--- src/rtl/alu_issue_stage.sv ---
// ID/EX issue register for the 64-bit ALU: decodes the ALU op, resolves
// forwarding and selects operands, and handles stall, flush and bubbles.
module alu_issue_stage #(
    parameter int XLEN   = 64,
    parameter int REG_AW = 5
) (
    input  logic              clk,
    input  logic              rst_n,
    input  logic              in_valid,
    output logic              in_ready,
    input  logic [1:0]        aluop,
    input  logic              is_rtype,
    input  logic [2:0]        funct3,
    input  logic              funct7_b5,
    input  logic              alu_src,
    input  logic [REG_AW-1:0] rs1_addr,
    input  logic [REG_AW-1:0] rs2_addr,
    input  logic [REG_AW-1:0] rd_addr,
    input  logic [XLEN-1:0]   rs1_data,
    input  logic [XLEN-1:0]   rs2_data,
    input  logic [XLEN-1:0]   imm,
    input  logic              fwdA_we,
    input  logic [REG_AW-1:0] fwdA_rd,
    input  logic [XLEN-1:0]   fwdA_data,
    input  logic              fwdB_we,
    input  logic [REG_AW-1:0] fwdB_rd,
    input  logic [XLEN-1:0]   fwdB_data,
    input  logic              stall,
    input  logic              flush,
    output logic [XLEN-1:0]   alu_rs1,
    output logic [XLEN-1:0]   alu_rs2,
    output logic [3:0]        alu_code,
    output logic [REG_AW-1:0] rd_out,
    output logic              out_valid,
    output logic              illegal_op
);

    localparam logic [3:0] OP_AND = 4'b0000;
    localparam logic [3:0] OP_OR  = 4'b0001;
    localparam logic [3:0] OP_ADD = 4'b0010;
    localparam logic [3:0] OP_SUB = 4'b0011;
    localparam logic [3:0] OP_ILL = 4'b1111;

    logic [3:0]      code_d;
    logic            ill_d;
    logic [XLEN-1:0] op1_d;
    logic [XLEN-1:0] fwd2_d;
    logic [XLEN-1:0] op2_d;

    assign in_ready = ~stall;

    always_comb begin
        code_d = OP_ADD;
        ill_d  = 1'b0;
        unique case (1'b1)
            aluop == 2'b00: code_d = OP_ADD;
            aluop == 2'b01: code_d = OP_SUB;
            aluop == 2'b11: begin
                code_d = OP_ILL;
                ill_d  = 1'b1;
            end
            default: begin
                unique case (1'b1)
                    funct3 == 3'b000:
                        code_d = (is_rtype & funct7_b5) ? OP_SUB : OP_ADD;
                    funct3 == 3'b111: code_d = OP_AND;
                    funct3 == 3'b110: code_d = OP_OR;
                    default: begin
                        code_d = OP_ILL;
                        ill_d  = 1'b1;
                    end
                endcase
            end
        endcase
    end

    // Newer result (A) beats older (B); x0 never forwards and reads zero.
    function automatic logic [XLEN-1:0] fwd_sel(
        input logic [REG_AW-1:0] addr,
        input logic [XLEN-1:0]   rf
    );
        logic [XLEN-1:0] v;
        v = rf;
        if (addr == '0)
            v = '0;
        else if (fwdA_we && fwdA_rd == addr)
            v = fwdA_data;
        else if (fwdB_we && fwdB_rd == addr)
            v = fwdB_data;
        return v;
    endfunction

    always_comb begin
        op1_d  = fwd_sel(rs1_addr, rs1_data);
        fwd2_d = fwd_sel(rs2_addr, rs2_data);
        op2_d  = alu_src ? imm : fwd2_d;
    end

    always_ff @(posedge clk or negedge rst_n) begin
        if (!rst_n) begin
            alu_rs1    <= '0;
            alu_rs2    <= '0;
            alu_code   <= OP_AND;
            rd_out     <= '0;
            out_valid  <= 1'b0;
            illegal_op <= 1'b0;
        end else if (flush) begin
            out_valid  <= 1'b0;
            illegal_op <= 1'b0;
        end else if (!stall) begin
            alu_rs1    <= op1_d;
            alu_rs2    <= op2_d;
            alu_code   <= code_d;
            rd_out     <= rd_addr;
            out_valid  <= in_valid;
            illegal_op <= in_valid & ill_d;
        end
    end

endmodule

--- config.mk ---
export PLATFORM = ihp-sg13g2
export DESIGN_NAME = alu_issue_stage
export DESIGN_NICKNAME = d
export VERILOG_FILES = /design/src/rtl/alu_issue_stage.sv
export SDC_FILE = /design/constraint.sdc
export NUM_CORES = 1
export LEC_CHECK = 0
export ABC_AREA = 1
export BUFFER_PORTS_ARGS = -buffer_cell sg13g2_buf_1
export CAP_MARGIN = 5
export CELL_PAD_IN_SITES_DETAIL_PLACEMENT = 1
export CELL_PAD_IN_SITES_GLOBAL_PLACEMENT = 1
export CORE_AREA = 30 30 250 253
export DETAILED_ROUTE_END_ITERATION = 6
export DIE_AREA = 0 0 280 283
export PLACE_DENSITY_LB_ADDON = 0.1
export REMOVE_ABC_BUFFERS = 1
export SLEW_MARGIN = 0
export SYNTH_ARGS = -nofsm -noshare
export SYNTH_HDL_FRONTEND = slang
export SYNTH_SLANG_ARGS = --single-unit
--- constraint.sdc ---
create_clock -name clk -period 2.2 [get_ports clk]
set_input_delay 0.22 -clock clk [delete_from_list [all_inputs] [get_ports clk]]
set_output_delay 0.22 -clock clk [all_outputs]
set_load 0.03 [all_outputs]
==> results of run 1 <==
[timing repair]
item	4_1_cts	5_1_grt
hold endpoints to repair	1	0
hold buffers	1	0
resized for setup	0	0
[state kept, by name, indices dropped and copies added (netlist names)]
name and count:
rd_out 5, out_valid 1, illegal_op 1, alu_code 3, alu_rs1 64, alu_rs2 64
[metal layers]
metal | GRT usage [%] | vias up | wire (um) | share of wire (%)
Metal5 | 0 | - | 0 | 0
Metal4 | 0.2732 | 0 | 2242 | 3.0
Metal1 | - | 6245 | - | -
Metal3 | 20.74 | 251 | 35760 | 47
Metal2 | 28.83 | 5930 | 37630 | 50
[cell usage after synthesis (all sizes together)]
master / count / area (um2)
nand4: 1 / 10.89
nor4: 2 / 32.66
nand3: 259 / 2350
nand2b: 4 / 36.29
o21ai: 13 / 117.9
dfrbpq: 138 / 6760
inv: 150 / 825.6
a21oi: 130 / 1179
a21o: 65 / 825.6
buf: 118 / 1647
xor2: 8 / 116.1
xnor2: 3 / 43.55
nand2: 398 / 2892
nor2: 210 / 1535
nor3: 4 / 43.55
a22oi: 4 / 43.39
mux2: 6 / 108.9
[how the worst max path moves through the flow]
stage	startpoint	endpoint	slack [ns]	depth (start not counted)
3_3_place_gp	rs2_addr[4]	alu_rs2[16]	0.50	11
5_1_grt	rs2_addr[2]	alu_rs2[48]	0.78	12
4_1_cts	rs2_addr[4]	alu_rs2[16]	0.87	11
3_5_place_dp	rs2_addr[4]	alu_rs2[16]	0.48	11
2_1_floorplan	rs1_addr[1]	alu_rs1[0]	-1.71	8
6_report	rs2_addr[4]	alu_rs2[55]	0.87	11
[through the flow]
stage	area, um2	cells	hold WS, ns
2_1_floorplan	16920	1395	0.3170
3_3_place_gp	22180	2107	0.2805
3_5_place_dp	22180	2107	0.2838
4_1_cts	23760	2167	0.005476
5_1_grt	23760	2167	0.0002241
6_report	23760	2167	0.03703
[cell families after synthesis]
kind of cell / after synthesis
xor gates and xnor gates: 11
AOI/OAI and AO/OA: 212
muxes: 6
buffers and inverters: 268
DFF: 138
and+or+nand+nor: 878
[power groups by stage]
stage	Combinational [W]	Clock, W	Sequential [W]
3_3_place_gp	0.00154	0	0.00390
3_5_place_dp	0.00156	0	0.00391
6_report	0.00156	0.00319	0.00389
5_1_grt	0.00171	0.00334	0.00391
4_1_cts	0.00157	0.00320	0.00389
2_1_floorplan	0.000494	0	0.00422
[critical path, delay by kind of cell]
| family | cells | cell delay (ns) |
|---|---|---|
| compound gates | 1 | 0.08 |
| simple gates | 5 | 0.49 |
| xor+xnor | 1 | 0.11 |
| buf+inv | 4 | 0.67 |
[area by class of cell]
cell class | instances | area [um2] | area share, %
repair buffers | 713 | 5276 | 22.21
inverters | 150 | 825.6 | 3.475
multi-input cells | 1107 | 9335 | 39.30
clock inverters | 10 | 54.43 | 0.2291
clock buffers | 49 | 1504 | 6.332
flip-flops and latches | 138 | 6760 | 28.46
==> results.cfg, run 1 <==
[power]
pwr-share-seq_pct = 45.0
p_leak_nw = 1397
p_sw_share_pct = 25.60
power.share.clock_pct = 36.9
p_per_area_nw_per_um2 = 363.5
vdd_drop_max_v = 0.01936
power_w = 0.008636
internal_power_w = 0.006424
comb_power_share_pct = 18.1
p_switching_w = 0.002211

[detailed_routing]
ant_nets = 0
first_pass_iters = 5
routed_via_density = 5.734
finalWirelength_mm = 75.63
drc = 0
routedWlPerCell_um = 34.90
dr.first_iter.drc_count = 786
vias = 12426

[setup_path]
crit_path_end_kind = register
r2r_slack_ns = 1.73
cp.arrival_ns = 1.57
crit_path_max_fanout = 8
worst_r2r_path_depth = 2
max_stage_delay_ns = 0.20
critical-path-slowest-cell = buf_1
path_class = in -> reg
cp_cell_sequence = buf_1 -> xnor2_1 -> nand2_1 -> nor2_2 -> buf_2 -> buf_2 -> buf_1 -> nand3_1 -> nand3_1 -> nand2_1 -> a21oi_1
startpoint_type = input pin
required_ns = 2.44
r2r_start = alu_rs2[31]
reg2reg_to = alu_rs2[31]

[clocking]
cts_setup_buffers = 0
cts.sinks = 138
cts-buffers-inserted = 49
htreeDepth = 5
path_clk_slew_ns = 0.03
clkLatencyLatePin_ns = 0.37
cts.path.max_buffers = 3
clock-root-buffer = buf_8
cts_tree = done

[final_layout]
layout_common_cells = 683 x buf_1, 397 x nand2_1, 259 x nand3_1
antenna_cells = 0
nets = 2519
drive_gt1_share_pct = 4.015
fill_cells = 3815
finish.utilization_pct = 49.40
final_common_cell = buf_1
area_growth_pct = 27.94

[sta]
finalSetupTns_ns = 0
fin_ws_ns = 0.8707
final.min_clock_period_ns = 1.329
finalMaxSlewViolations = 0
slew_headroom_pct = 85.12
setup_viol = 0
drv_fanout = 1
worstMarginPinSlew_ns = 0.3730
finalClockSkew_ns = 0
grt_setup_unrepaired = no
fmax_ghz = 0.7523
hold_violations = 0
post-route-period-util_pct = 60.42

[grt]
antenna_found_initial = 0
grt.total_usage_pct = 12.28
grt_pass1_vias = 13332
grt_pass1_wl_mm = 107.0
grt_max_degree = 17
overflow = 0

[yosys]
synth.avg_cell_area_um2 = 12.27
synth_compound_area_share_pct = 11.67
synth-simple-area-share_pct = 37.16
synth_comb_area_leader = simple AND/OR/NAND/NOR gates
synthesis.instances = 1513
ys_ff_latch = 138
ys_seq_area_share_pct = 36.41
synth_mux_area_share_pct = 0.5863
yosys.cell_types.count = 26
synth_xor_area_share_pct = 0.8599
ys_warn_count = 1
syn_area_um2 = 18570

[worst_hold_path]
worstHoldPathType = in -> reg
whs_endpoint = rd_out[3]
min_from = rd_addr[3]
holdPathStages = 2

[run_status]
status = finished with violations
violations = fanout limit

[floorplanning]
tap_cells = 0
dieArea_um2 = 79240
die_w_um = 280
initial_utilization_pct = 38.61
io_pins = 500
rows = 58
core_area_um2 = 48090
die_h_um = 283

[placed_design]
gp_congestion = 0.6047
place_ws_ns = 0.4754
hpwl_mm = 64.79
portBuffers = 499

[flow_run]
maxCapViolCount = 0
Power figures use the tool's default switching activity.
==> run 2: changes to the inputs <==
- CORE_AREA: 30 30 250 253 -> 30 30 259 262
- DIE_AREA: 0 0 280 283 -> 0 0 289 292
- clock period: 2.2 -> 1.3 ns (I/O delays scaled with it)
==> results.cfg, run 2 (synthesis gave the netlist of run 1 again) <==
[clocking]
clkLatencyLatePin_ns = 0.37
cts.sinks = 138
clock-root-buffer = buf_8
cts.path.max_buffers = 3
cts_tree = done
cts-buffers-inserted = 49
htreeDepth = 5
cts_setup_buffers = 0
path_clk_slew_ns = 0.03

[placed_design]
gp_congestion = 0.6129
portBuffers = 499
dp_cells = 2157
hpwl_mm = 67.39

[floorplanning]
core_area_um2 = 52680
die_h_um = 292
io_pins = 500
initial_utilization_pct = 35.25
rows = 61
tap_cells = 0
dieArea_um2 = 84390
die_w_um = 289

[setup_path]
crit_path_end_kind = register
cp-startpoint = stall
r2r_slack_ns = 0.49
critical-path-slowest-cell = dlygate4sd3_1
r2r_start = out_valid
cp_cell_sequence = dlygate4sd3_1 -> buf_1 -> nor2_1 -> buf_8 -> inv_4 -> a21o_1 -> buf_4 -> buf_4 -> nor2_1 -> nand2_1 -> nand2_1
cp.arrival_ns = 1.49
crit_family = buffers and inverters
path_class = in -> reg
endpoint = alu_rs1[23]
path_depth = 11
reg2reg_to = out_valid
worst_r2r_path_depth = 3
critPathBufInv = 6
crit_path_max_fanout = 7
required_ns = 1.56
max_stage_delay_ns = 0.36
startpoint_type = input pin

[final_layout]
stdcell_count = 2262
antenna_cells = 0
top_regs = alu_rs1 (64), alu_rs2 (64), rd_out (5)
area.sequential_um2 = 6760
drive_gt1_share_pct = 8.532
nets = 2614
multi_input_area_um2 = 9335
area_growth_pct = 39.79
fill_cells = 4052
final_common_cell = buf_1
layout_common_cells = 627 x buf_1, 397 x nand2_1, 259 x nand3_1

[sta]
finalMaxSlewViolations = 0
grt_setup_unrepaired = no
worstMarginPinSlew_ns = 0.2688
drv_fanout = 1
finalSetupTns_ns = 0
final.min_clock_period_ns = 1.233
fmax_ghz = 0.8108
slew_headroom_pct = 89.28
hold_violations = 0
setup_viol = 0
finalClockSkew_ns = 0
post-route-period-util_pct = 94.87

[power]
p_leak_nw = 1594
vdd_drop_max_v = 0.01099
p_per_area_nw_per_um2 = 574.6

[detailed_routing]
drc = 0
routed_via_density = 5.556
first_pass_iters = 4
ant_nets = 0
vias = 12567
finalWirelength_mm = 79.35
routedWlPerCell_um = 35.08
dr.first_iter.drc_count = 663

[worst_hold_path]
min_from = imm[57]
worstHoldPathType = in -> reg
holdPathStages = 4

[grt]
grt.total_usage_pct = 12.05
antenna_found_initial = 0
grt_pass1_wl_mm = 111.9
grt_pass1_vias = 13666
grt_max_degree = 17
overflow = 0

[run_status]
violations = fanout limit
status = finished with violations

[flow_run]
maxCapViolCount = 0
run 2: changes by cell type in the layout (fill, tap and decap cells not counted), sizes merged:
cell,change
buf,+50
dlygate4sd3,+45
run 2: what timing repair did:
| item | in CTS | in global routing |
|---|---|---|
| gates resized for setup | 0 | 0 |
| endpoints found under the hold margin | 35 | 0 |
| hold buffers | 46 | 0 |
run 2: power by group:
group | internal, W | total [W] | switching [W]
Combinational | 0.00106 | 0.00292 | 0.00186
Clock | 0.00367 | 0.00539 | 0.00171
Sequential | 0.00639 | 0.00661 | 0.000225
run 2: how the worst min path moves through the flow:
stage / end / slack (ns)
finish: alu_rs2[57] / 0.03
global route: alu_rs2[37] / 0.005
CTS: alu_rs2[1] / 0.00001
detailed placement: alu_rs1[63] / 0.28
global placement: alu_rs1[43] / 0.28
floorplan: alu_code[0] / 0.23
run 2: area by class of cell:
type	instances	share of cell area [%]
Clock inverter	10	0.2097
Multi-Input combinational cell	1107	35.96
Clock buffer	49	5.795
Timing Repair Buffer	808	28.81
Sequential cell	138	26.05
Inverter	150	3.180
run 2: metrics by stage:
stage	area [um2]	setup slack, ns	utilization, %	hold WS (ns)	total power [W]
6_report	25960	0.06671	49.27	0.02964	0.01492
5_1_grt	25960	0.001682	49.27	0.005481	0.01548
4_1_cts	25960	0.06797	49.27	0.00001260	0.01499
3_5_place_dp	23650	-0.1182	44.89	0.2814	0.009484
3_3_place_gp	23630	-0.02841	44.84	0.2817	0.009429
2_1_floorplan	16920	-2.522	-	0.2270	0.007986
run 2: per-layer routing:
layer	routed length (um)	share of wire [%]	global-route usage [%]	up-vias
Metal3	37710	48	20.63	224
Metal2	39540	50	27.67	5910
Metal5	2	0.0025	0	-
Metal4	2095	2.6	0.6444	2
Metal1	-	-	-	6431
run 2: worst register-to-register path: cells and delay by family (launching register included):
kind            cells  stage delay [ns]
buf+inv             2             0.43
flops               1             0.18
compound gates      1             0.09
==> run 3: changes to the inputs <==
- BUFFER_PORTS_ARGS: -buffer_cell sg13g2_buf_1 -> unset
- CORE_AREA: 30 30 259 262 -> 30 30 232 235
- DIE_AREA: 0 0 289 292 -> 0 0 262 265
- DONT_BUFFER_PORTS: unset -> 1
==> results.cfg, run 3 (synthesis gave the netlist of run 1 again) <==
[setup_path]
worst_r2r_path_depth = 3
path_class = in -> reg
r2r_start = out_valid
crit_path_max_fanout = 8
max_stage_delay_ns = 0.40
cp_cell_sequence = inv_1 -> o21ai_1 -> nor3_2 -> buf_2 -> buf_4 -> nand3_1 -> nand3_1 -> dlygate4sd3_1 -> nand2_1 -> nand2_1
startpoint_type = input pin
critical-path-slowest-cell = dlygate4sd3_1
required_ns = 1.55
cp.arrival_ns = 1.61
crit_path_end_kind = register
r2r_slack_ns = 0.28
reg2reg_to = out_valid

[sta]
fin_ws_ns = -0.05367
setup_viol = 2
post-route-period-util_pct = 104.1
finalClockSkew_ns = 0
hold_ws_ns = -0.09070
hold_violations = 58
slew_headroom_pct = 88.21
fmax_ghz = 0.7387
worstMarginPinSlew_ns = 0.2957
final.min_clock_period_ns = 1.354
drv_fanout = 1
finalMaxSlewViolations = 0
grt_setup_unrepaired = yes

[grt]
grt.total_usage_pct = 16.18
antenna_found_initial = 0
grt_pass1_vias = 13410
grt_max_degree = 116
overflow = 0
grt_pass1_wl_mm = 122.3

[flow_run]
maxCapViolCount = 0

[placed_design]
dp_cells = 1590
place_area_um2 = 18880
gp_congestion = 0.6266
portBuffers = 0
hpwl_mm = 58.53

[clocking]
cts-buffers-inserted = 49
cts_tree = done
clkLatencyLatePin_ns = 0.37
cts.sinks = 138
path_clk_slew_ns = 0.03
cts.path.max_buffers = 3
htreeDepth = 5
clock-root-buffer = buf_8

[floorplanning]
io_pins = 500
die_h_um = 265
initial_utilization_pct = 45.12
dieArea_um2 = 69430
core_area_um2 = 41150
tap_cells = 0
rows = 54
die_w_um = 262

[final_layout]
nets = 2347
final_area_um2 = 26080
layout_common_cells = 395 x nand2_1, 332 x dlygate4sd3_1, 259 x nand3_1
antenna_cells = 0
area_growth_pct = 40.43
drive_gt1_share_pct = 8.371
finish.utilization_pct = 63.37
stdcell_count = 1995
final_common_cell = nand2_1
top_regs = alu_rs1 (64), alu_rs2 (64), rd_out (5)
fill_cells = 2838

[power]
p_leak_nw = 947.5
p_per_area_nw_per_um2 = 582.8
vdd_drop_max_v = 0.01799

[detailed_routing]
vias = 13893
routed_via_density = 6.964
dr.first_iter.drc_count = 1585
ant_nets = 0
routedWlPerCell_um = 45.86
finalWirelength_mm = 91.50
first_pass_iters = 5
drc = 0

[run_status]
violations = hold timing, fanout limit, setup timing
status = finished with violations

[worst_hold_path]
worstHoldPathType = in -> async
run 3: cell type report:
| type | count | area [um2] | share of cell area (%) |
|---|---|---|---|
| multi-input cells | 1107 | 9351 | 35.86 |
| clock buffers | 49 | 1504 | 5.768 |
| clock inverters | 10 | 54.43 | 0.2087 |
| inverters | 150 | 825.6 | 3.166 |
| repair buffers | 541 | 7581 | 29.07 |
| flip-flops and latches | 138 | 6760 | 25.93 |
run 3: report_power, final:
part	internal (W)	switching [W]	total, W
combinational	0.00122	0.00108	0.00230
sequential	0.00639	0.000994	0.00738
clock	0.00367	0.00184	0.00552
run 3: stage by stage:
step           setup TNS [ns]  setup slack [ns]  power, W
2_1_floorplan         -270.10            -2.522  0.007986
3_3_place_gp          -0.3991          -0.04106  0.008580
3_5_place_dp           -7.136           -0.2266  0.008629
4_1_cts                     0          0.008276   0.01483
5_1_grt              -0.06776          -0.04573   0.01559
6_report             -0.05674          -0.05367   0.01520
run 3: critical path, delay by kind of cell:
| family | cells | cell delay, ns |
|---|---|---|
| compound gates | 1 | 0.09 |
| simple gates | 5 | 0.52 |
| buf+inv | 4 | 0.84 |
run 3: worst max-delay path by stage:
| stage | from | end | slack [ns] | cells after the start |
|---|---|---|---|---|
| 2_1_floorplan | rs1_addr[1] | alu_rs1[0] | -2.52 | 8 |
| 3_3_place_gp | fwdA_rd[1] | alu_rs1[57] | -0.04 | 11 |
| 3_5_place_dp | rs1_addr[1] | alu_rs1[10] | -0.23 | 11 |
| 4_1_cts | fwdA_rd[1] | alu_rs2[30] | 0.008 | 12 |
| 5_1_grt | fwdB_rd[1] | alu_rs1[13] | -0.05 | 10 |
| 6_report | fwdB_rd[1] | alu_rs1[13] | -0.05 | 10 |
run 3: metal layers:
layer | routed length (um) | part of all wire (%) | vias to the layer above | global-route usage [%]
Metal3 | 38540 | 42 | 1013 | 24.21
Metal5 | 184 | 0.20 | - | 0
Metal2 | 43030 | 47 | 6958 | 39.80
Metal1 | - | - | 5899 | -
Metal4 | 9743 | 11 | 23 | 2.788
run 3: repair_timing:
item / in CTS / in global routing
endpoints found under the setup margin: 0 / 65
setup buffers: 0 / 11
hold buffers: 331 / 2
endpoints found under the hold margin: 162 / 2
gates resized for setup: 0 / 22
